This run uses the ASAP7 PDK with modified .lib files. The gates' delay, capacitance and power values were changed, so the results differ from those of the original ASAP7. The other PDK files (.lef, .gds, wire RC) are unchanged.

## config.mk

```make
export PLATFORM = asap7
export DESIGN_NAME = sevenseg_scan_driver
export DESIGN_NICKNAME = d
export VERILOG_FILES = /design/src/rtl/sevenseg_pkg.sv /design/src/rtl/bin2bcd_seq.sv /design/src/rtl/sevenseg_scan_driver.sv
export SDC_FILE = /design/constraint.sdc
export NUM_CORES = 1
export LEC_CHECK = 0
export BUFFER_PORTS_ARGS = -buffer_cell BUFx2_ASAP7_75t_R
export CORE_ASPECT_RATIO = 0.9
export CORE_MARGIN = 3
export CORE_UTILIZATION = 25
export CORNER = TC
export DETAILED_ROUTE_END_ITERATION = 16
export PLACE_DENSITY_LB_ADDON = 0.05
export RECOVER_POWER = 50
export SLEW_MARGIN = 20
export SYNTH_ARGS = -nofsm -noshare
export SYNTH_HDL_FRONTEND = slang
export SYNTH_SLANG_ARGS = --single-unit
export TC_NLDM_LIB_FILES = /design/modified/asap7sc7p5t_AO_RVT_TT_nldm_211120.lib /design/modified/asap7sc7p5t_INVBUF_RVT_TT_nldm_220122.lib /design/modified/asap7sc7p5t_OA_RVT_TT_nldm_211120.lib /design/modified/asap7sc7p5t_SIMPLE_RVT_TT_nldm_211120.lib /design/modified/asap7sc7p5t_SEQ_RVT_TT_nldm_220123.lib
```

## constraint.sdc

```tcl
# times in ps, capacitances in fF
create_clock -name clk -period 770 [get_ports clk]
set_clock_uncertainty 5 [all_clocks]
set_input_delay 38.5 -clock clk [delete_from_list [all_inputs] [get_ports clk]]
set_output_delay 38.5 -clock clk [all_outputs]
set_load 3 [all_outputs]
```

## src/rtl/sevenseg_pkg.sv

```systemverilog
// Shared types, glyph constants and the nibble-to-segment decoder for the
// multiplexed seven-segment display driver.
package sevenseg_pkg;

  localparam int unsigned MAX_DIGITS = 5;
  localparam int unsigned BCD_W      = 4 * MAX_DIGITS;

  localparam logic [6:0] SEG_BLANK = 7'h00;
  localparam logic [6:0] SEG_DASH  = 7'h40;

  typedef enum logic [1:0] {
    ST_IDLE    = 2'd0,
    ST_CONVERT = 2'd1,
    ST_COMMIT  = 2'd2
  } state_e;

  // Active-high segments, bit 0 = a .. bit 6 = g
  function automatic logic [6:0] nibble_to_seg(input logic [3:0] nib);
    logic [6:0] s;
    case (nib)
      4'h0:    s = 7'h3F;
      4'h1:    s = 7'h06;
      4'h2:    s = 7'h5B;
      4'h3:    s = 7'h4F;
      4'h4:    s = 7'h66;
      4'h5:    s = 7'h6D;
      4'h6:    s = 7'h7D;
      4'h7:    s = 7'h07;
      4'h8:    s = 7'h7F;
      4'h9:    s = 7'h6F;
      4'hA:    s = 7'h77;
      4'hB:    s = 7'h7C;
      4'hC:    s = 7'h39;
      4'hD:    s = 7'h5E;
      4'hE:    s = 7'h79;
      default: s = 7'h71;
    endcase
    return s;
  endfunction

endpackage

```

## src/rtl/bin2bcd_seq.sv

```systemverilog
// Iterative double-dabble converter: one add-3/shift step per clock, WIDTH
// steps after start_i. done_c flags the cycle performing the final step.
module bin2bcd_seq
  import sevenseg_pkg::*;
#(
  parameter int unsigned WIDTH = 8
) (
  input  logic             clk,
  input  logic             rst,
  input  logic             start_i,
  input  logic [WIDTH-1:0] bin_i,
  output logic             done_c,
  output logic [BCD_W-1:0] bcd_o
);

  localparam int unsigned CNT_W = $clog2(WIDTH);

  logic [WIDTH-1:0] bin_q, bin_d;
  logic [BCD_W-1:0] bcd_q, bcd_d, adj;
  logic [CNT_W-1:0] cnt_q, cnt_d;
  logic             run_q, run_d;

  always_comb begin
    adj = bcd_q;
    for (int i = 0; i < int'(MAX_DIGITS); i++) begin
      if (bcd_q[4*i +: 4] >= 4'd5) adj[4*i +: 4] = bcd_q[4*i +: 4] + 4'd3;
    end
    bin_d  = bin_q;
    bcd_d  = bcd_q;
    cnt_d  = cnt_q;
    run_d  = run_q;
    done_c = run_q && (cnt_q == CNT_W'(WIDTH - 1));
    if (start_i) begin
      bin_d = bin_i;
      bcd_d = '0;
      cnt_d = '0;
      run_d = 1'b1;
    end else if (run_q) begin
      {bcd_d, bin_d} = {adj, bin_q} << 1;
      cnt_d          = cnt_q + CNT_W'(1);
      if (done_c) run_d = 1'b0;
    end
  end

  always_ff @(posedge clk) begin
    if (rst) begin
      bin_q <= '0;
      bcd_q <= '0;
      cnt_q <= '0;
      run_q <= 1'b0;
    end else begin
      bin_q <= bin_d;
      bcd_q <= bcd_d;
      cnt_q <= cnt_d;
      run_q <= run_d;
    end
  end

  assign bcd_o = bcd_q;

endmodule

```

## src/rtl/sevenseg_scan_driver.sv

```systemverilog
// Multiplexed seven-segment driver: captures a binary value, converts it to
// decimal or hex digits and time-multiplexes them across DIGITS commons.
module sevenseg_scan_driver
  import sevenseg_pkg::*;
#(
  parameter int unsigned WIDTH       = 8,
  parameter int unsigned DIGITS      = 3,
  parameter int unsigned REFRESH_DIV = 1000
) (
  input  logic              clk,
  input  logic              rst,
  input  logic [WIDTH-1:0]  value,
  input  logic              load,
  input  logic              hex_mode,
  input  logic              blank_lz,
  output logic [6:0]        seg,
  output logic [DIGITS-1:0] digit_en,
  output logic              busy,
  output logic              overflow
);

  localparam int unsigned CNT_W = $clog2(REFRESH_DIV);
  localparam int unsigned IDX_W = (DIGITS > 1) ? $clog2(DIGITS) : 1;

  state_e                 state_q, state_d;
  logic                   req_q, accept, start, commit, conv_done;
  logic [WIDTH-1:0]       val_q;
  logic                   hex_q, blz_q;
  logic [BCD_W-1:0]       bcd, src;
  logic                   ovf_new, seen;
  logic [DIGITS-1:0]      blank_new, blank_q;
  logic [DIGITS-1:0][3:0] dig_q;
  logic                   ovf_q;
  logic [CNT_W-1:0]       refresh_q, refresh_d;
  logic [IDX_W-1:0]       idx_q, idx_d;
  logic [6:0]             seg_q, seg_d;
  logic [DIGITS-1:0]      en_q, en_d;
  logic                   busy_q;

  // A request is registered first; a second load is dropped until it drains
  assign accept = load && (state_q == ST_IDLE) && !req_q;

  bin2bcd_seq #(.WIDTH(WIDTH)) u_bin2bcd (
    .clk    (clk),
    .rst    (rst),
    .start_i(start),
    .bin_i  (val_q),
    .done_c (conv_done),
    .bcd_o  (bcd)
  );

  always_comb begin
    state_d = state_q;
    start   = 1'b0;
    commit  = 1'b0;
    case (state_q)
      ST_IDLE: begin
        if (req_q) begin
          state_d = hex_q ? ST_COMMIT : ST_CONVERT;
          start   = !hex_q;
        end
      end
      ST_CONVERT: if (conv_done) state_d = ST_COMMIT;
      ST_COMMIT: begin
        state_d = ST_IDLE;
        commit  = 1'b1;
      end
      default: state_d = ST_IDLE;
    endcase
  end

  // Digit source, overflow and leading-zero mask for the commit cycle
  always_comb begin
    src       = hex_q ? BCD_W'(val_q) : bcd;
    ovf_new   = 1'b0;
    seen      = 1'b0;
    blank_new = '0;
    for (int i = int'(DIGITS); i < int'(MAX_DIGITS); i++) begin
      if (src[4*i +: 4] != 4'd0) ovf_new = 1'b1;
    end
    for (int i = int'(DIGITS) - 1; i > 0; i--) begin
      seen         = seen | (src[4*i +: 4] != 4'd0);
      blank_new[i] = blz_q & !seen & !ovf_new;
    end
  end

  always_comb begin
    refresh_d = refresh_q + CNT_W'(1);
    idx_d     = idx_q;
    if (refresh_q == CNT_W'(REFRESH_DIV - 1)) begin
      refresh_d = '0;
      idx_d     = (idx_q == IDX_W'(DIGITS - 1)) ? '0 : idx_q + IDX_W'(1);
    end
    en_d        = '0;
    en_d[idx_q] = 1'b1;
    if (ovf_q)                seg_d = SEG_DASH;
    else if (blank_q[idx_q])  seg_d = SEG_BLANK;
    else                      seg_d = nibble_to_seg(dig_q[idx_q]);
  end

  always_ff @(posedge clk) begin
    if (rst) begin
      state_q   <= ST_IDLE;
      req_q     <= 1'b0;
      val_q     <= '0;
      hex_q     <= 1'b0;
      blz_q     <= 1'b0;
      dig_q     <= '0;
      blank_q   <= '0;
      ovf_q     <= 1'b0;
      refresh_q <= '0;
      idx_q     <= '0;
      seg_q     <= '0;
      en_q      <= '0;
      busy_q    <= 1'b0;
    end else begin
      state_q <= state_d;
      req_q   <= accept;
      if (accept) begin
        val_q <= value;
        hex_q <= hex_mode;
        blz_q <= blank_lz;
      end
      if (commit) begin
        dig_q   <= src[4*DIGITS-1:0];
        blank_q <= blank_new;
        ovf_q   <= ovf_new;
      end
      refresh_q <= refresh_d;
      idx_q     <= idx_d;
      seg_q     <= seg_d;
      en_q      <= en_d;
      busy_q    <= (state_d != ST_IDLE);
    end
  end

  assign seg      = seg_q;
  assign digit_en = en_q;
  assign busy     = busy_q;
  assign overflow = ovf_q;

endmodule
```

## asap7_excerpts/config.mk

```make
# From asap7/config.mk (excerpt)
# A value set with ?= is a default, which the design's own settings replace.
export DONT_USE_CELLS          = *x1p*_ASAP7* *xp*_ASAP7*
export DONT_USE_CELLS          += SDF* ICG*
export MIN_ROUTING_LAYER       ?= M2
export MIN_CLK_ROUTING_LAYER   ?= M4
export MAX_ROUTING_LAYER       ?= M7
```

## asap7_excerpts/tech.lef

```lef
# From asap7/lef/asap7_tech_1x_201209.lef (excerpt)
LAYER M2
  TYPE ROUTING ;
  DIRECTION HORIZONTAL ;
  WIDTH 0.018 ;
  PITCH 0.045 0.036 ;
END M2
LAYER M3
  TYPE ROUTING ;
  DIRECTION VERTICAL ;
  PITCH 0.036 ;
  WIDTH 0.018 ;
END M3
LAYER M4
  TYPE ROUTING ;
  DIRECTION HORIZONTAL ;
  PITCH 0.048 ;
  WIDTH 0.024 ;
END M4
LAYER M5
  TYPE ROUTING ;
  DIRECTION VERTICAL ;
  PITCH 0.048 ;
  WIDTH 0.024 ;
END M5
LAYER M6
  TYPE ROUTING ;
  DIRECTION HORIZONTAL ;
  PITCH 0.064 ;
  WIDTH 0.032 ;
END M6
LAYER M7
  TYPE ROUTING ;
  DIRECTION VERTICAL ;
  PITCH 0.064 ;
  WIDTH 0.032 ;
  TYPE ROUTING ;
  DIRECTION VERTICAL ;
END M7
# From asap7/lef/asap7sc7p5t_28_R_1x_220121a.lef (excerpt)
SITE asap7sc7p5t
  CLASS CORE ;
  SIZE 0.054 BY 0.270 ;
END asap7sc7p5t
```

## asap7_excerpts/setRC.tcl

```tcl
# From asap7/setRC.tcl (excerpt)
# kohm/um and fF/um, for estimates until the routed wires are extracted.
set_layer_rc -layer M2 -resistance 4.62311E-02 -capacitance 1.84542E-01
set_layer_rc -layer M3 -resistance 3.63251E-02 -capacitance 1.53955E-01
set_layer_rc -layer M4 -resistance 2.03083E-02 -capacitance 1.89434E-01
set_layer_rc -layer M5 -resistance 1.93005E-02 -capacitance 1.71593E-01
set_layer_rc -layer M6 -resistance 1.18619E-02 -capacitance 1.76146E-01
set_layer_rc -layer M7 -resistance 1.25311E-02 -capacitance 1.47030E-01
set_wire_rc -signal -resistance 3.23151E-02 -capacitance 1.73323E-01
set_wire_rc -clock -resistance 5.13971E-02 -capacitance 1.44549E-01
```

## asap7_excerpts/modified/cells.lib

```liberty
/* Modified .lib (not the original ASAP7 values) */
/* An excerpt, not the whole library; the values are the modified ones that the flow read. It holds,
   for a selection of cell families, the type with the most total area after synthesis (run 1). It
   also covers part of the worst setup path after synthesis (run 1). Some of that path's arcs have
   their delay table, with only the index points near the path's slews and loads. Of an arc's
   conditions, only those that set its delay on the path are kept. Further tables are examples, with
   their first few index points only. All files have the units and conditions of the first. Other
   cells, attributes and tables are omitted. */
/* /design/modified/asap7sc7p5t_AO_RVT_TT_nldm_211120.lib (modified) */
library (asap7sc7p5t_AO_RVT_TT_nldm_211120) {
  delay_model : table_lookup;
  capacitive_load_unit (1,ff);
  leakage_power_unit : "1pW";
  time_unit : "1ps";
  voltage_unit : "1V";
  nom_voltage : 0.7;
  lu_table_template (delay_template_7x7_x1) {
    variable_1 : input_net_transition;
    variable_2 : total_output_net_capacitance;
  }
  cell (AO21x1_ASAP7_75t_R) {
    area : 0.08748;
    leakage_power () {
      value : 80.0798;
    }
    pin (Y) {
      direction : output;
      function : "(A1 * A2) + (B)";
      timing () {
        related_pin : "A1";
        timing_sense : positive_unate;
        timing_type : combinational;
        cell_rise (delay_template_7x7_x1) {
          index_1 ("5, 10");
          index_2 ("0.72, 1.44, 2.88");
          values ( \
            "22.2136, 26.5736, 34.4961", \
            "23.6896, 28.0475, 35.9627" \
          );
        }
      }
    }
    pin (A1) {
      direction : input;
      capacitance : 0.389217;
      rise_capacitance : 0.389217;
      fall_capacitance : 0.383235;
    }
    pin (A2) {
      direction : input;
      capacitance : 0.399014;
      rise_capacitance : 0.399014;
      fall_capacitance : 0.398727;
    }
    pin (B) {
      direction : input;
      capacitance : 0.399516;
      rise_capacitance : 0.395157;
      fall_capacitance : 0.399516;
    }
  }
}
/* /design/modified/asap7sc7p5t_INVBUF_RVT_TT_nldm_220122.lib (modified) */
library (asap7sc7p5t_INVBUF_RVT_TT_nldm_211120) {
  lu_table_template (delay_template_7x7_x1) {
    variable_1 : input_net_transition;
    variable_2 : total_output_net_capacitance;
  }
  power_lut_template (power_template_7x7_x1) {
    variable_1 : input_transition_time;
    variable_2 : total_output_net_capacitance;
  }
  cell (BUFx2_ASAP7_75t_R) {
    area : 0.0729;
    leakage_power () {
      value : 95.4982;
    }
    pin (Y) {
      direction : output;
      function : "A";
      timing () {
        related_pin : "A";
        timing_sense : positive_unate;
        timing_type : combinational;
        cell_rise (delay_template_7x7_x1) {
          index_1 ("5, 10");
          index_2 ("1.44, 2.88, 5.76");
          values ( \
            "23.9947, 28.6926, 37.1581", \
            "26.5135, 31.1126, 39.7333" \
          );
        }
      }
      internal_power () {
        related_pin : "A";
        rise_power (power_template_7x7_x1) {
          index_1 ("5, 10");
          index_2 ("1.44, 2.88, 5.76");
          values ( \
            "0.123393, 0.129294, 0.134622", \
            "0.120805, 0.126216, 0.13225" \
          );
        }
      }
    }
    pin (A) {
      direction : input;
      capacitance : 0.470166;
      rise_capacitance : 0.470166;
      fall_capacitance : 0.470122;
    }
  }
  cell (INVx1_ASAP7_75t_R) {
    area : 0.04374;
    leakage_power () {
      value : 25.5794;
    }
    pin (Y) {
      direction : output;
      function : "!A";
      timing () {
        related_pin : "A";
        timing_sense : negative_unate;
        timing_type : combinational;
        cell_rise (delay_template_7x7_x1) {
          index_1 ("5, 10");
          index_2 ("0.72, 1.44");
          values ( \
            "9.60094, 13.6793", \
            "12.0921, 16.1461" \
          );
        }
      }
    }
    pin (A) {
      direction : input;
      capacitance : 0.626127;
      rise_capacitance : 0.626127;
      fall_capacitance : 0.625843;
    }
  }
}
/* /design/modified/asap7sc7p5t_OA_RVT_TT_nldm_211120.lib (modified) */
library (asap7sc7p5t_OA_RVT_TT_nldm_211120) {
  lu_table_template (delay_template_7x7_x1) {
    variable_1 : input_net_transition;
    variable_2 : total_output_net_capacitance;
  }
  power_lut_template (power_template_7x7_x1) {
    variable_1 : input_transition_time;
    variable_2 : total_output_net_capacitance;
  }
  cell (OA211x2_ASAP7_75t_R) {
    area : 0.11664;
    leakage_power () {
      value : 114.081;
    }
    pin (Y) {
      direction : output;
      function : "(A1 * B * C) + (A2 * B * C)";
      timing () {
        related_pin : "A1";
        timing_sense : positive_unate;
        timing_type : combinational;
        cell_rise (delay_template_7x7_x1) {
          index_1 ("5, 10, 20");
          index_2 ("1.44, 2.88, 5.76");
          values ( \
            "20.8394, 24.1558, 29.693", \
            "21.9555, 25.2762, 30.8068", \
            "24.4073, 27.7159, 33.2302" \
          );
        }
      }
      internal_power () {
        related_pin : "C";
        when : "(!A1 * A2 * B)";
        rise_power (power_template_7x7_x1) {
          index_1 ("5, 10, 20");
          index_2 ("1.44, 2.88");
          values ( \
            "0.184276, 0.190328", \
            "0.182345, 0.188535", \
            "0.180971, 0.186685" \
          );
        }
      }
    }
    pin (A1) {
      direction : input;
      capacitance : 0.419759;
      rise_capacitance : 0.415486;
      fall_capacitance : 0.419759;
    }
    pin (A2) {
      direction : input;
      capacitance : 0.444541;
      rise_capacitance : 0.44432;
      fall_capacitance : 0.444541;
    }
    pin (B) {
      direction : input;
      capacitance : 0.338678;
      rise_capacitance : 0.338678;
      fall_capacitance : 0.333292;
    }
    pin (C) {
      direction : input;
      capacitance : 0.34783;
      rise_capacitance : 0.34783;
      fall_capacitance : 0.340436;
    }
  }
}
/* /design/modified/asap7sc7p5t_SIMPLE_RVT_TT_nldm_211120.lib (modified) */
library (asap7sc7p5t_SIMPLE_RVT_TT_nldm_211120) {
  lu_table_template (delay_template_7x7_x1) {
    variable_1 : input_net_transition;
    variable_2 : total_output_net_capacitance;
  }
  cell (AND2x2_ASAP7_75t_R) {
    area : 0.08748;
    leakage_power () {
      value : 70.3994;
    }
    pin (Y) {
      direction : output;
      function : "(A * B)";
    }
    pin (A) {
      direction : input;
      capacitance : 0.357661;
      rise_capacitance : 0.357661;
      fall_capacitance : 0.347876;
    }
    pin (B) {
      direction : input;
      capacitance : 0.389478;
      rise_capacitance : 0.389258;
      fall_capacitance : 0.389478;
    }
  }
  cell (AND2x4_ASAP7_75t_R) {
    area : 0.1458;
    pin (Y) {
      direction : output;
      function : "(A * B)";
      timing () {
        related_pin : "B";
        timing_sense : positive_unate;
        timing_type : combinational;
        cell_rise (delay_template_7x7_x1) {
          index_1 ("5, 10, 20");
          index_2 ("2.88, 5.76");
          values ( \
            "20.5432, 24.495", \
            "22.1968, 26.135", \
            "25.7148, 29.643" \
          );
        }
      }
    }
    pin (A) {
      direction : input;
      capacitance : 0.756887;
      rise_capacitance : 0.756887;
      fall_capacitance : 0.740104;
    }
    pin (B) {
      direction : input;
      capacitance : 0.729949;
      rise_capacitance : 0.729233;
      fall_capacitance : 0.729949;
    }
  }
  cell (NAND2x1_ASAP7_75t_R) {
    area : 0.08748;
    leakage_power () {
      value : 51.0919;
    }
    pin (Y) {
      direction : output;
      function : "(!A) + (!B)";
      timing () {
        related_pin : "A";
        timing_sense : negative_unate;
        timing_type : combinational;
        cell_rise (delay_template_7x7_x1) {
          index_1 ("5, 10");
          index_2 ("0.72, 1.44");
          values ( \
            "10.2733, 13.2079", \
            "11.9716, 15.0025" \
          );
        }
      }
    }
    pin (A) {
      direction : input;
      capacitance : 0.802048;
      rise_capacitance : 0.802048;
      fall_capacitance : 0.772717;
    }
    pin (B) {
      direction : input;
      capacitance : 0.802168;
      rise_capacitance : 0.800963;
      fall_capacitance : 0.802168;
    }
  }
  cell (NOR2x1_ASAP7_75t_R) {
    area : 0.08748;
    leakage_power () {
      value : 39.3901;
    }
    pin (Y) {
      direction : output;
      function : "(!A * !B)";
      timing () {
        related_pin : "A";
        timing_sense : negative_unate;
        timing_type : combinational;
        cell_rise (delay_template_7x7_x1) {
          index_1 ("5, 10, 20");
          index_2 ("0.72, 1.44");
          values ( \
            "9.97086, 12.985", \
            "11.5862, 14.6242", \
            "14.151, 17.5314" \
          );
        }
      }
    }
    pin (A) {
      direction : input;
      capacitance : 0.771047;
      rise_capacitance : 0.742082;
      fall_capacitance : 0.771047;
    }
    pin (B) {
      direction : input;
      capacitance : 0.783229;
      rise_capacitance : 0.783229;
      fall_capacitance : 0.781327;
    }
  }
  cell (OR3x1_ASAP7_75t_R) {
    area : 0.08748;
    leakage_power () {
      value : 57.2962;
    }
    pin (Y) {
      direction : output;
      function : "(A) + (B) + (C)";
    }
    pin (A) {
      direction : input;
      capacitance : 0.455462;
      rise_capacitance : 0.455462;
      fall_capacitance : 0.453847;
    }
    pin (B) {
      direction : input;
      capacitance : 0.425858;
      rise_capacitance : 0.417142;
      fall_capacitance : 0.425858;
    }
    pin (C) {
      direction : input;
      capacitance : 0.426078;
      rise_capacitance : 0.416549;
      fall_capacitance : 0.426078;
    }
  }
  cell (OR5x1_ASAP7_75t_R) {
    area : 0.11664;
    pin (Y) {
      direction : output;
      function : "(A) + (B) + (C) + (D) + (E)";
      timing () {
        related_pin : "D";
        timing_sense : positive_unate;
        timing_type : combinational;
        cell_fall (delay_template_7x7_x1) {
          index_1 ("40, 80, 160");
          index_2 ("0.72, 1.44, 2.88");
          values ( \
            "67.3289, 73.275, 82.7823", \
            "74.4794, 80.5797, 90.3075", \
            "84.6842, 91.0328, 101.084" \
          );
        }
      }
    }
    pin (A) {
      direction : input;
      capacitance : 0.397829;
      rise_capacitance : 0.397829;
      fall_capacitance : 0.396779;
    }
    pin (B) {
      direction : input;
      capacitance : 0.361644;
      rise_capacitance : 0.35278;
      fall_capacitance : 0.361644;
    }
    pin (C) {
      direction : input;
      capacitance : 0.360365;
      rise_capacitance : 0.351247;
      fall_capacitance : 0.360365;
    }
    pin (D) {
      direction : input;
      capacitance : 0.36085;
      rise_capacitance : 0.351922;
      fall_capacitance : 0.36085;
    }
    pin (E) {
      direction : input;
      capacitance : 0.389577;
      rise_capacitance : 0.380002;
      fall_capacitance : 0.389577;
    }
  }
  cell (XOR2x2_ASAP7_75t_R) {
    area : 0.16038;
    leakage_power () {
      value : 174.685;
    }
    pin (Y) {
      direction : output;
      function : "(A * !B) + (!A * B)";
      timing () {
        related_pin : "B";
        timing_sense : negative_unate;
        timing_type : combinational;
        when : "A";
        cell_rise (delay_template_7x7_x1) {
          index_1 ("10, 20, 40");
          index_2 ("1.44, 2.88");
          values ( \
            "40.4444, 44.9173", \
            "44.5325, 49.0048", \
            "51.4665, 56.0165" \
          );
        }
      }
    }
    pin (A) {
      direction : input;
      capacitance : 0.709044;
      rise_capacitance : 0.646143;
      fall_capacitance : 0.709044;
    }
    pin (B) {
      direction : input;
      capacitance : 0.748464;
      rise_capacitance : 0.748464;
      fall_capacitance : 0.742539;
    }
  }
}
/* /design/modified/asap7sc7p5t_SEQ_RVT_TT_nldm_220123.lib (modified) */
library (asap7sc7p5t_SEQ_RVT_TT_nldm_220123) {
  lu_table_template (delay_template_7x7) {
    variable_1 : input_net_transition;
    variable_2 : total_output_net_capacitance;
  }
  power_lut_template (passive_power_template_7x1) {
    variable_1 : input_transition_time;
  }
  cell (DFFHQNx1_ASAP7_75t_R) {
    area : 0.2916;
    leakage_power () {
      value : 87.3001;
    }
    pin (QN) {
      direction : output;
      function : "IQN";
      timing () {
        related_pin : "CLK";
        timing_sense : non_unate;
        timing_type : rising_edge;
        cell_fall (delay_template_7x7) {
          index_1 ("5, 10");
          index_2 ("1.44, 2.88");
          values ( \
            "68.3493, 79.5756", \
            "70.6948, 81.9222" \
          );
        }
      }
    }
    pin (CLK) {
      direction : input;
      capacitance : 0.337063;
      rise_capacitance : 0.336872;
      fall_capacitance : 0.337063;
      internal_power () {
        when : "(!D * !QN)";
        fall_power (passive_power_template_7x1) {
          index_1 ("5, 10, 20");
          values ( \
            "0.585314, 0.581813, 0.575796" \
          );
        }
      }
    }
    pin (D) {
      direction : input;
      capacitance : 0.396764;
      rise_capacitance : 0.396764;
      fall_capacitance : 0.394551;
    }
    ff (IQN,IQNN) {
      clocked_on : "CLK";
      next_state : "!D";
    }
  }
}
```

The following results are with the modified .lib, not the original.
# The excerpt's cells in the synthesized netlist (run 1)
[synth_cells_by_type] cell="DFFHQNx1" n=83 area_um2=24.203
[synth_cells_by_type] cell="OA211x2" n=42 area_um2=4.899
[synth_cells_by_type] cell="BUFx2" n=59 area_um2=4.301
[synth_cells_by_type] cell="NAND2x1" n=49 area_um2=4.287
[synth_cells_by_type] cell="AND2x2" n=26 area_um2=2.274
[synth_cells_by_type] cell="AO21x1" n=23 area_um2=2.012
[synth_cells_by_type] cell="OR3x1" n=23 area_um2=2.012
[synth_cells_by_type] cell="INVx1" n=38 area_um2=1.662
[synth_cells_by_type] cell="NOR2x1" n=19 area_um2=1.662
[synth_cells_by_type] cell="XOR2x2" n=8 area_um2=1.283
[synth_cells_by_type] cell="AND2x4" n=1 area_um2=0.146
[synth_cells_by_type] cell="OR5x1" n=1 area_um2=0.117
[synth_cells_by_type] cell="types not in the excerpt (23)" n=121 area_um2=14.288
[synth_cells_by_type] cell="total" n=493 area_um2=63.146

# Worst setup path after synthesis (run 1), arc by arc
# Ideal clock, no wire load.
[synth_path_start] path_kind="register to register" launch_clk_at_ps=0.0
[synth_arcs] cell="DFFHQNx1" arc="CLK->QN" edge_in_out="rise->fall" input_transition_ps=0.0 load_cap_fF=2.15 cell_delay_ps=71.5 out_arrival_ps=71.5
[synth_arcs] cell="OR5x1" arc="D->Y" edge_in_out="fall->fall" input_transition_ps=40.3 load_cap_fF=2.03 cell_delay_ps=77.2 out_arrival_ps=148.8
[synth_arcs] cell="OR3x1" arc="C->Y" edge_in_out="fall->fall" input_transition_ps=34.0 load_cap_fF=2.39 cell_delay_ps=54.1 out_arrival_ps=202.8
[synth_arcs] cell="OR3x1" arc="C->Y" edge_in_out="fall->fall" input_transition_ps=30.7 load_cap_fF=1.14 cell_delay_ps=46.2 out_arrival_ps=249.0
[synth_arcs] cell="XOR2x2" arc="B->Y" edge_in_out="fall->rise" input_transition_ps=20.4 load_cap_fF=0.73 cell_delay_ps=42.5 out_arrival_ps=291.5
[synth_arcs] cell="AND2x4" arc="B->Y" edge_in_out="rise->rise" input_transition_ps=11.6 load_cap_fF=0.40 cell_delay_ps=19.4 out_arrival_ps=310.8
[synth_capture] t_arrival_ps=310.8 required_time_ps=743.0 slack_ps=432.2

The following results are with the modified .lib, not the original.
==> results.json, run 1 <==
{
  "p_switching_mw": 0.05697,
  "synth_seq_cells": 83,
  "endpoint_kind": "register",
  "worst_pin_slew_ps": 221.7,
  "vias_per_cell": 6.561,
  "hold_path_class": "in -> reg",
  "period_needed_ps": 474.1,
  "area_delta_synth_final_pct": 5.311,
  "initial_core_util_pct": 25.96,
  "wl_m3_um": 614,
  "switching_share_pct": 24.45,
  "irDropWorstVdd_mv": 1.003,
  "die_h_um": 21.08,
  "cts-resized-gates": 0,
  "detail-route-antenna-nets": 0,
  "grt_max_degree": 44,
  "cts_max_level": 3,
  "clk_pin_slew_ps": 31,
  "fin_tns_setup_ps": 0,
  "dieArea_um2": 479.5,
  "final-instance-count-excl-fill": 601,
  "synth-adder-area-share_pct": 0,
  "internal_power_mw": 0.1760,
  "cts_buffers": 9,
  "syn_nets": 506,
  "grt_overflow": 0,
  "yosys.area.top_type": "DFFHQNx1",
  "syn_area_um2": 63.15,
  "cp-start-kind": "register",
  "synth_comb_area_leader": "compound AO/OA/AOI/OAI gates",
  "cts_tree": "done",
  "crit_path_max_fanout": 22,
  "finalHoldViolCount": 0,
  "critPathMaxStageDelay_ps": 135,
  "core.rowCount": 54,
  "status": "finished, final reports clean",
  "pwr-share-seq_pct": 61.9,
  "comb_power_share_pct": 14.3,
  "finalCritPeriodShare_pct": 61.57,
  "path_cells": "INVx1 > OR4x1 > AND2x2 > OA211x2",
  "rr_worst_depth": 4,
  "yosysWarnings": 1,
  "fin_area_um2": 66.50,
  "diodes": 0,
  "wl_per_cell_um": 2.150,
  "cpMaxStageDelayCell": "OR4x1",
  "synthCells": 493,
  "drive_gt1_share_pct": 36.11,
  "crit_required_ps": 851,
  "finalWeightedCongestion": 0.5240,
  "placed_area_um2": 63.61,
  "whs_ps": 12.39,
  "clockBufferDepth": 2,
  "wl_um": 1292,
  "grt_pass1_wl_um": 1982,
  "max_cap_viol_count": 0,
  "crit_arrival_ps": 555,
  "final_max_slew_viol_count": 0,
  "ios": 25,
  "worst-setup-path-type": "reg -> reg",
  "clock_latency_ps": 90,
  "slew_headroom_pct": 30.73,
  "clkPwrFrac_pct": 23.8,
  "placeableCoreArea_um2": 243.3,
  "drt_iter0_markers": 102,
  "fin_ws_ps": 295.9,
  "drtPass1Iterations": 4,
  "ys.flop_type": "DFFHQNx1",
  "hold_depth": 4,
  "grt_usage_pct": 3.323,
  "wl_m4_um": 72,
  "final_nets": 502,
  "timing.fmax_mhz": 2109,
  "via_count": 3943,
  "power.density_nw_per_um2": 3504,
  "clock-sinks": 83,
  "synth_xor_area_share_pct": 2.540,
  "grt_pass1_vias": 3658,
  "avgSynthCellArea_um2": 0.1281,
  "pre_cts_slack_ps": 303.0,
  "synthSimpleGateAreaFrac_pct": 23.30,
  "place_inst": 565,
  "hpwl_um": 922.3,
  "synth_top_area_share_pct": 38.33,
  "leakagePower_nw": 33.44,
  "die_x_um": 22.75,
  "async_reset_ff_share_pct": 0,
  "yosysSeqAreaShare_pct": 38.33,
  "synth_cell_types": 35,
  "rsz0062_at_grt": "false",
  "root_buffer": "BUFx4",
  "drc": 0,
  "post-cts-setup-buffer-count": 0,
  "io_buffers": 24,
  "synth_area_leaders": "DFFHQNx1 (38%), OA211x2 (7.8%), BUFx2 (6.8%)",
  "synth_compound_area_share_pct": 25.68,
  "setup_viol": 0,
  "m2_length_um": 581
}
==> through the flow <==
stage	util, %	total power, mW
2_1_floorplan	-	0.1788
3_3_place_gp	26.15	0.1823
3_5_place_dp	26.15	0.1823
4_1_cts	27.35	0.2364
5_1_grt	27.33	0.2428
6_report	27.33	0.2330
==> power groups by stage <==
stage	logic (mW)	clock network, mW	registers, mW
floorplan	0.0308	0	0.148
global placement	0.0322	0	0.150
detailed placement	0.0322	0	0.150
CTS	0.0337	0.0584	0.144
global route	0.0357	0.0624	0.145
finish	0.0333	0.0556	0.144
==> Yosys cell counts (all sizes together), types with 15 or more instances <==
master  count
BUF        62
AND2       27
OAI21      16
AO21       23
NOR2       19
AND3       22
OA21       15
NAND2      49
OA211      42
DFFHQN     83
OR3        23
INV        40
==> worst max-delay path, delay by kind of cell (launching register included) <==
kind,cells,cell delay (ps)
buffers and inverters,1,83
and+or+nand+nor,2,213
DFF,1,117
AOI/OAI and AO/OA,1,43
==> cell usage in the layout, fill, tap and decap left out <==
master / n
XNOR2x2: 2
AND2x4: 1
OR4x1: 8
BUFx2: 50
AO32x1: 2
OA31x2: 3
DFFHQNx2: 1
AO211x2: 2
AND2x2: 26
BUFx6f: 1
AND3x1: 22
DFFHQNx1: 82
OR2x2: 13
AND4x1: 1
AOI221x1: 2
NAND2x1: 49
AOI22x1: 1
OA22x2: 2
AOI21x1: 10
INVx3: 2
AOI211x1: 10
INVx1: 40
OAI22x1: 2
AO21x1: 23
AND5x1: 2
OA221x2: 1
NOR2x1: 19
AO22x1: 2
OA211x2: 42
OAI21x1: 16
OA21x2: 15
OR3x1: 23
XOR2x2: 8
OR5x1: 1
BUFx4: 9
==> state kept, by name, indices dropped and copies added (netlist names), 2 cells and up <==
signal / count
val_q: 8
state_q: 2
digit_en: 3
u_bin2bcd.cnt_q: 3
dig_q: 12
u_bin2bcd.bin_q: 8
seg: 7
blank_q: 2
refresh_q: 10
idx_q: 2
u_bin2bcd.bcd_o: 20
==> logic make-up (layout without fill, tap and decap cells) <==
logic type             Yosys count  after routing
AND/OR/NAND/NOR                165            165
AO/OA/AOI/OAI                  133            133
buffers and inverters          102            102
flip-flops                      83             83
XOR/XNOR                        10             10
==> per-layer routing <==
layer / global-route usage, % / vias to the layer above / part of all wire, %
M1: - / 1650 / -
M7: 0 / - / 0
M5: 0.8642 / 0 / 1.9
M4: 1.423 / 21 / 5.6
M2: 7.598 / 2180 / 45
M6: 0 / 0 / 0
M3: 6.281 / 92 / 48
==> worst paths after layout <==
kind	startpoint	slack, ps	endpoint
min	value[5]	12	val_q[5]
min reg2reg	dig_q[0]	71	dig_q[0]
max	hex_q	296	u_bin2bcd.bcd_o[14]
max reg2reg	hex_q	296	u_bin2bcd.bcd_o[14]
==> layout make-up <==
class	instances	area [µm²]
fillers	1097	176.8
multi-input cells	308	32.53
clock buffers	13	1.283
inverters	40	1.779
well taps	108	3.149
flip-flops and latches	83	24.22
repair buffers	47	3.426
clock inverters	2	0.1166
==> timing repair <==
item	in CTS	in global routing
endpoints found under the hold margin	16	0
hold buffers	21	0
endpoints found under the setup margin	0	0
(Power assumes the default switching activity.)
==> run 2: changes to the inputs <==
Clock period 770 ps to 490 ps, I/O delays scaled along.
The following results are with the modified .lib, not the original.
==> run 2 against run 1 <==
Compared with the run above:
- critical path depth is 1 higher
- first-iteration DRC count is 6.9% higher
- largest power group unchanged
- clock power is 82% higher
- critical path type unchanged
- cell count is 2.5% higher
- critical endpoint is now seg[6]
- register-to-register slack worse by 180 ps
==> results.json, run 2 (synthesis gave the netlist of run 1 again) <==
{
  "status": "finished, final reports clean",
  "nFillCells": 1130,
  "critPathMaxStageDelay_ps": 123,
  "drive_gt1_share_pct": 38.39,
  "rsz0062_at_grt": "false",
  "diodes": 0,
  "timing.fmax_mhz": 2680,
  "root_buffer": "BUFx4",
  "wl_per_cell_um": 2.075,
  "grt.m3_usage_pct": 6.281,
  "area_delta_synth_final_pct": 7.412,
  "grt_pass1_wl_um": 1986,
  "crit_path_max_fanout": 15,
  "leakagePower_nw": 34.65,
  "grt_max_degree": 44,
  "clkPwrFrac_pct": 26.4,
  "hold_path_class": "in -> reg",
  "wl_um": 1278,
  "die_x_um": 22.75,
  "vias_per_cell": 6.563,
  "clk_pin_slew_ps": 32,
  "crit_required_ps": 574,
  "cts_tree": "done",
  "clock-sinks": 83,
  "clock_latency_ps": 94,
  "path_buf_inv": 1,
  "hpwl_um": 902.6,
  "comb_power_share_pct": 14.5,
  "placeableCoreArea_um2": 243.3,
  "cp-start-kind": "register",
  "cpMaxStageDelayCell": "DFFHQNx1",
  "switching_share_pct": 25.79,
  "largest_register_ffs": 20,
  "finalHoldViolCount": 0,
  "grt-busiest-layer": "M2",
  "cts_buffers": 9,
  "slew_headroom_pct": 34.68,
  "whs_ps": 16.07,
  "grt_util_m2_pct": 7.531,
  "io_buffers": 24,
  "final_max_slew_viol_count": 0,
  "final_core_util_pct": 27.88,
  "worst-setup-path-type": "reg -> reg",
  "cts_max_level": 3,
  "grt_pass1_vias": 3792,
  "core.rowCount": 54,
  "dieArea_um2": 479.5,
  "finalWeightedCongestion": 0.4928,
  "ios": 25,
  "power.density_nw_per_um2": 5627,
  "period_needed_ps": 373.1,
  "crit_arrival_ps": 457,
  "final_nets": 516,
  "via_count": 4043,
  "irDropWorstVdd_mv": 1.951,
  "drt_iter0_markers": 109,
  "max_cap_viol_count": 0,
  "layout_common_cells": "DFFHQNx1 (82), BUFx2 (59), NAND2x1 (49)",
  "path_delay_family": "flip-flops",
  "r2r_slack_ps": 117,
  "internal_power_mw": 0.2832,
  "worst_pin_slew_ps": 209.0,
  "pwr-share-seq_pct": 59.1,
  "initial_core_util_pct": 25.96,
  "path_cells": "INVx2 > AOI211x1 > OR4x1 > OA31x2 > AO32x1",
  "cts-resized-gates": 0,
  "grt_usage_pct": 3.301,
  "final_common_cell": "DFFHQNx1",
  "p_switching_mw": 0.09842,
  "finalCritPeriodShare_pct": 76.14,
  "post-cts-setup-buffer-count": 0,
  "die_h_um": 21.08,
  "clockBufferDepth": 2,
  "detail-route-antenna-nets": 0,
  "drc": 0,
  "fin_tns_setup_ps": 0,
  "setup_viol": 0,
  "m4_usage_pct": 1.561,
  "endpoint_kind": "register",
  "drtPass1Iterations": 4,
  "grt_overflow": 0
}
-- run 2: worst min-delay path: cells and delay by family --
kind	cells	cell delay, ps
buffers and inverters	3	88
AO/OA/AOI/OAI	1	19
-- run 2: final cells by class --
| cell class | instances | area (µm²) | share of cell area, % |
|---|---|---|---|
| multi-input combinational | 308 | 32.53 | 47.96 |
| inverter | 40 | 1.793 | 2.644 |
| clock inverter | 6 | 0.4228 | 0.6234 |
| sequential | 83 | 24.22 | 35.71 |
| tap | 108 | 3.149 | 4.643 |
| timing repair buffer | 61 | 4.476 | 6.599 |
| clock buffer | 10 | 1.239 | 1.827 |
-- run 2: layer usage --
metal	vias up	wire length, µm
M4	20	76
M1	1679	-
M2	2224	583
M6	0	0
M5	0	18
M3	120	600
M7	-	0
-- run 2: stage by stage --
stage                     cells  setup slack [ps]  cell area [µm²]  power, mW
final                       616             116.9            67.83     0.3817
after global routing        616             97.97            67.83     0.3975
after CTS                   616             116.9            67.86     0.3880
after detailed placement    567             121.4            63.79     0.2868
after global placement      567             128.2            63.79     0.2870
after floorplan             493             152.2            63.15     0.2809
-- run 2: power by group through the flow --
| stage | sequential [mW] | clock, mW | combinational, mW |
|---|---|---|---|
| 2_1_floorplan | 0.233 | 0 | 0.0484 |
| 3_3_place_gp | 0.235 | 0 | 0.0520 |
| 3_5_place_dp | 0.235 | 0 | 0.0520 |
| 4_1_cts | 0.226 | 0.106 | 0.0563 |
| 5_1_grt | 0.226 | 0.112 | 0.0594 |
| 6_report | 0.226 | 0.101 | 0.0553 |
-- run 2: worst paths after layout --
path,startpoint,endpoint,depth (start not counted)
worst max-delay path,idx_q[0],seg[6],5
worst min-delay path,rst,blank_q[1],4
worst max register to register,idx_q[0],seg[6],5
worst min register to register,dig_q[2],dig_q[2],1
-- run 2: timing repair --
item,in CTS,in global routing
hold buffers,33,0
endpoints found under the setup margin,0,0
hold endpoints to repair,26,0
==> run 3: changes to the inputs <==
Clock period 490 ps to 310 ps, I/O delays scaled along.
The following results are with the modified .lib, not the original.
==> run 3 against run 2 <==
Compared with the run above:
- the run now ends with setup timing unresolved
- flip-flop and latch count unchanged
- global-route usage increased by 0.17 points
- hold slack got worse by 4.9 ps
- critical endpoint unchanged
==> results.json, run 3 (synthesis gave the netlist of run 1 again) <==
{
  "status": "finished with violations",
  "violations": "setup timing",
  "clock-sinks": 83,
  "drive_gt1_share_pct": 43.81,
  "clk_pin_slew_ps": 33,
  "slew_headroom_pct": 64.02,
  "clockBufferDepth": 2,
  "fin_ws_ps": -15.88,
  "m2_length_um": 601,
  "worst_pin_slew_ps": 115.1,
  "clock_latency_ps": 92,
  "fin_area_um2": 72.38,
  "largest_register_ffs": 20,
  "die_h_um": 21.08,
  "area_delta_synth_final_pct": 14.62,
  "vias_per_cell": 6.361,
  "period_needed_ps": 325.9,
  "crit_path_max_fanout": 6,
  "finalCritPeriodShare_pct": 105.1,
  "finalHoldViolCount": 0,
  "endpoint_kind": "register",
  "crit_arrival_ps": 414,
  "switching_share_pct": 24.92,
  "io_buffers": 24,
  "min_from": "value[1]",
  "final_common_cell": "DFFHQNx1",
  "grt_pass1_vias": 3990,
  "rsz0062_at_grt": "true",
  "startpoint": "idx_q[0]",
  "core.rowCount": 54,
  "nFillCells": 1140,
  "die_x_um": 22.75,
  "final-instance-count-excl-fill": 665,
  "pwr-share-seq_pct": 58.5,
  "final_max_slew_viol_count": 0,
  "initial_core_util_pct": 25.96,
  "detail-route-antenna-nets": 0,
  "layout_common_cells": "DFFHQNx1 (83), BUFx2 (66), NAND2x1 (49)",
  "ios": 25,
  "clkPwrFrac_pct": 25.2,
  "crit_required_ps": 398,
  "grt_max_degree": 23,
  "power.density_nw_per_um2": 8329,
  "placeableCoreArea_um2": 243.3,
  "cts_buffers": 9,
  "cts_max_level": 3,
  "dieArea_um2": 479.5,
  "internal_power_mw": 0.4525,
  "diodes": 0,
  "timing.fmax_mhz": 3069,
  "grt_overflow": 0,
  "final_nets": 565,
  "drt_iter0_markers": 66,
  "placed_area_um2": 68.04,
  "place_inst": 613,
  "max_cap_viol_count": 0,
  "r2r_slack_ps": -16,
  "leakagePower_nw": 41.10,
  "grt_usage_pct": 3.470,
  "wl_per_cell_um": 2.011,
  "wl_um": 1337,
  "via_count": 4230,
  "comb_power_share_pct": 16.3,
  "p_switching_mw": 0.1502,
  "wl_m3_um": 640,
  "wl_m4_um": 74,
  "finalWeightedCongestion": 0.5051,
  "hpwl_um": 976.4,
  "irDropWorstVdd_mv": 2.295,
  "grt_pass1_wl_um": 2092,
  "cts_tree": "done",
  "drc": 0,
  "root_buffer": "BUFx4",
  "setup_viol": 9,
  "hold_path_class": "in -> reg",
  "r2r_start": "idx_q[0]",
  "worst-setup-path-type": "reg -> reg",
  "cp-start-kind": "register",
  "drtPass1Iterations": 4
}
## run 3: power groups by stage
stage | clock network, mW | registers, mW | logic, mW
after floorplan | 0 | 0.368 | 0.0769
after global placement | 0 | 0.367 | 0.0946
after detailed placement | 0 | 0.367 | 0.0944
after CTS | 0.159 | 0.353 | 0.100
after global routing | 0.169 | 0.354 | 0.105
final | 0.152 | 0.353 | 0.0980
## run 3: stage by stage
step	TNS (ps)	setup WS [ps]	util (%)	hold WS, ps	power, mW
final	-49.66	-15.88	29.75	11.15	0.6028
after global routing	-255.6	-24.41	29.75	0.5138	0.6285
after CTS	-58.59	-17.48	29.67	0.2917	0.6119
after detailed placement	-42.09	-16.76	27.97	42.77	0.4616
after global placement	-35.16	-14.69	27.97	42.65	0.4620
after floorplan	-58.32	-27.82	-	43.24	0.4444
## run 3: final timing paths
check | to | cells past startpoint
setup / recovery | seg[6] | 7
hold / removal | val_q[1] | 5
setup reg to reg | seg[6] | 7
hold reg to reg | dig_q[1] | 1
## run 3: metal layers
layer / vias up / global-route usage [%] / part of all wire (%)
M1: 1777 / - / -
M2: 2348 / 7.724 / 45
M3: 84 / 6.805 / 48
M4: 21 / 1.577 / 5.5
M5: 0 / 0.7216 / 1.5
M6: 0 / 0 / 0
M7: - / 0 / 0
## run 3: cell type report
class                           instances  area, µm²  area share (%)
Timing Repair Buffer                  110      8.908           12.31
Clock inverter                          3     0.1750          0.2417
Multi-Input combinational cell        308      32.70           45.19
Clock buffer                           13      1.429           1.974
Inverter                               40      1.808           2.498
Sequential cell                        83      24.20           33.44
Tap cell                              108      3.149           4.351
## run 3: timing repair
item	in CTS	in global routing
gates cloned	1	0
hold buffers	32	1
pin swaps	5	1
setup buffers	0	2
gates resized for setup	2	3
endpoints found under the setup margin	6	12
hold endpoints to repair	27	1
## run 3: critical path, cell delays in order (launching register included)
cell	delay, ps
DFFHQNx1	96
BUFx6f	44
AND2x4	24
AOI211x1	30
BUFx3	39
OAI22x1	12
OR3x1	39
AO32x1	38
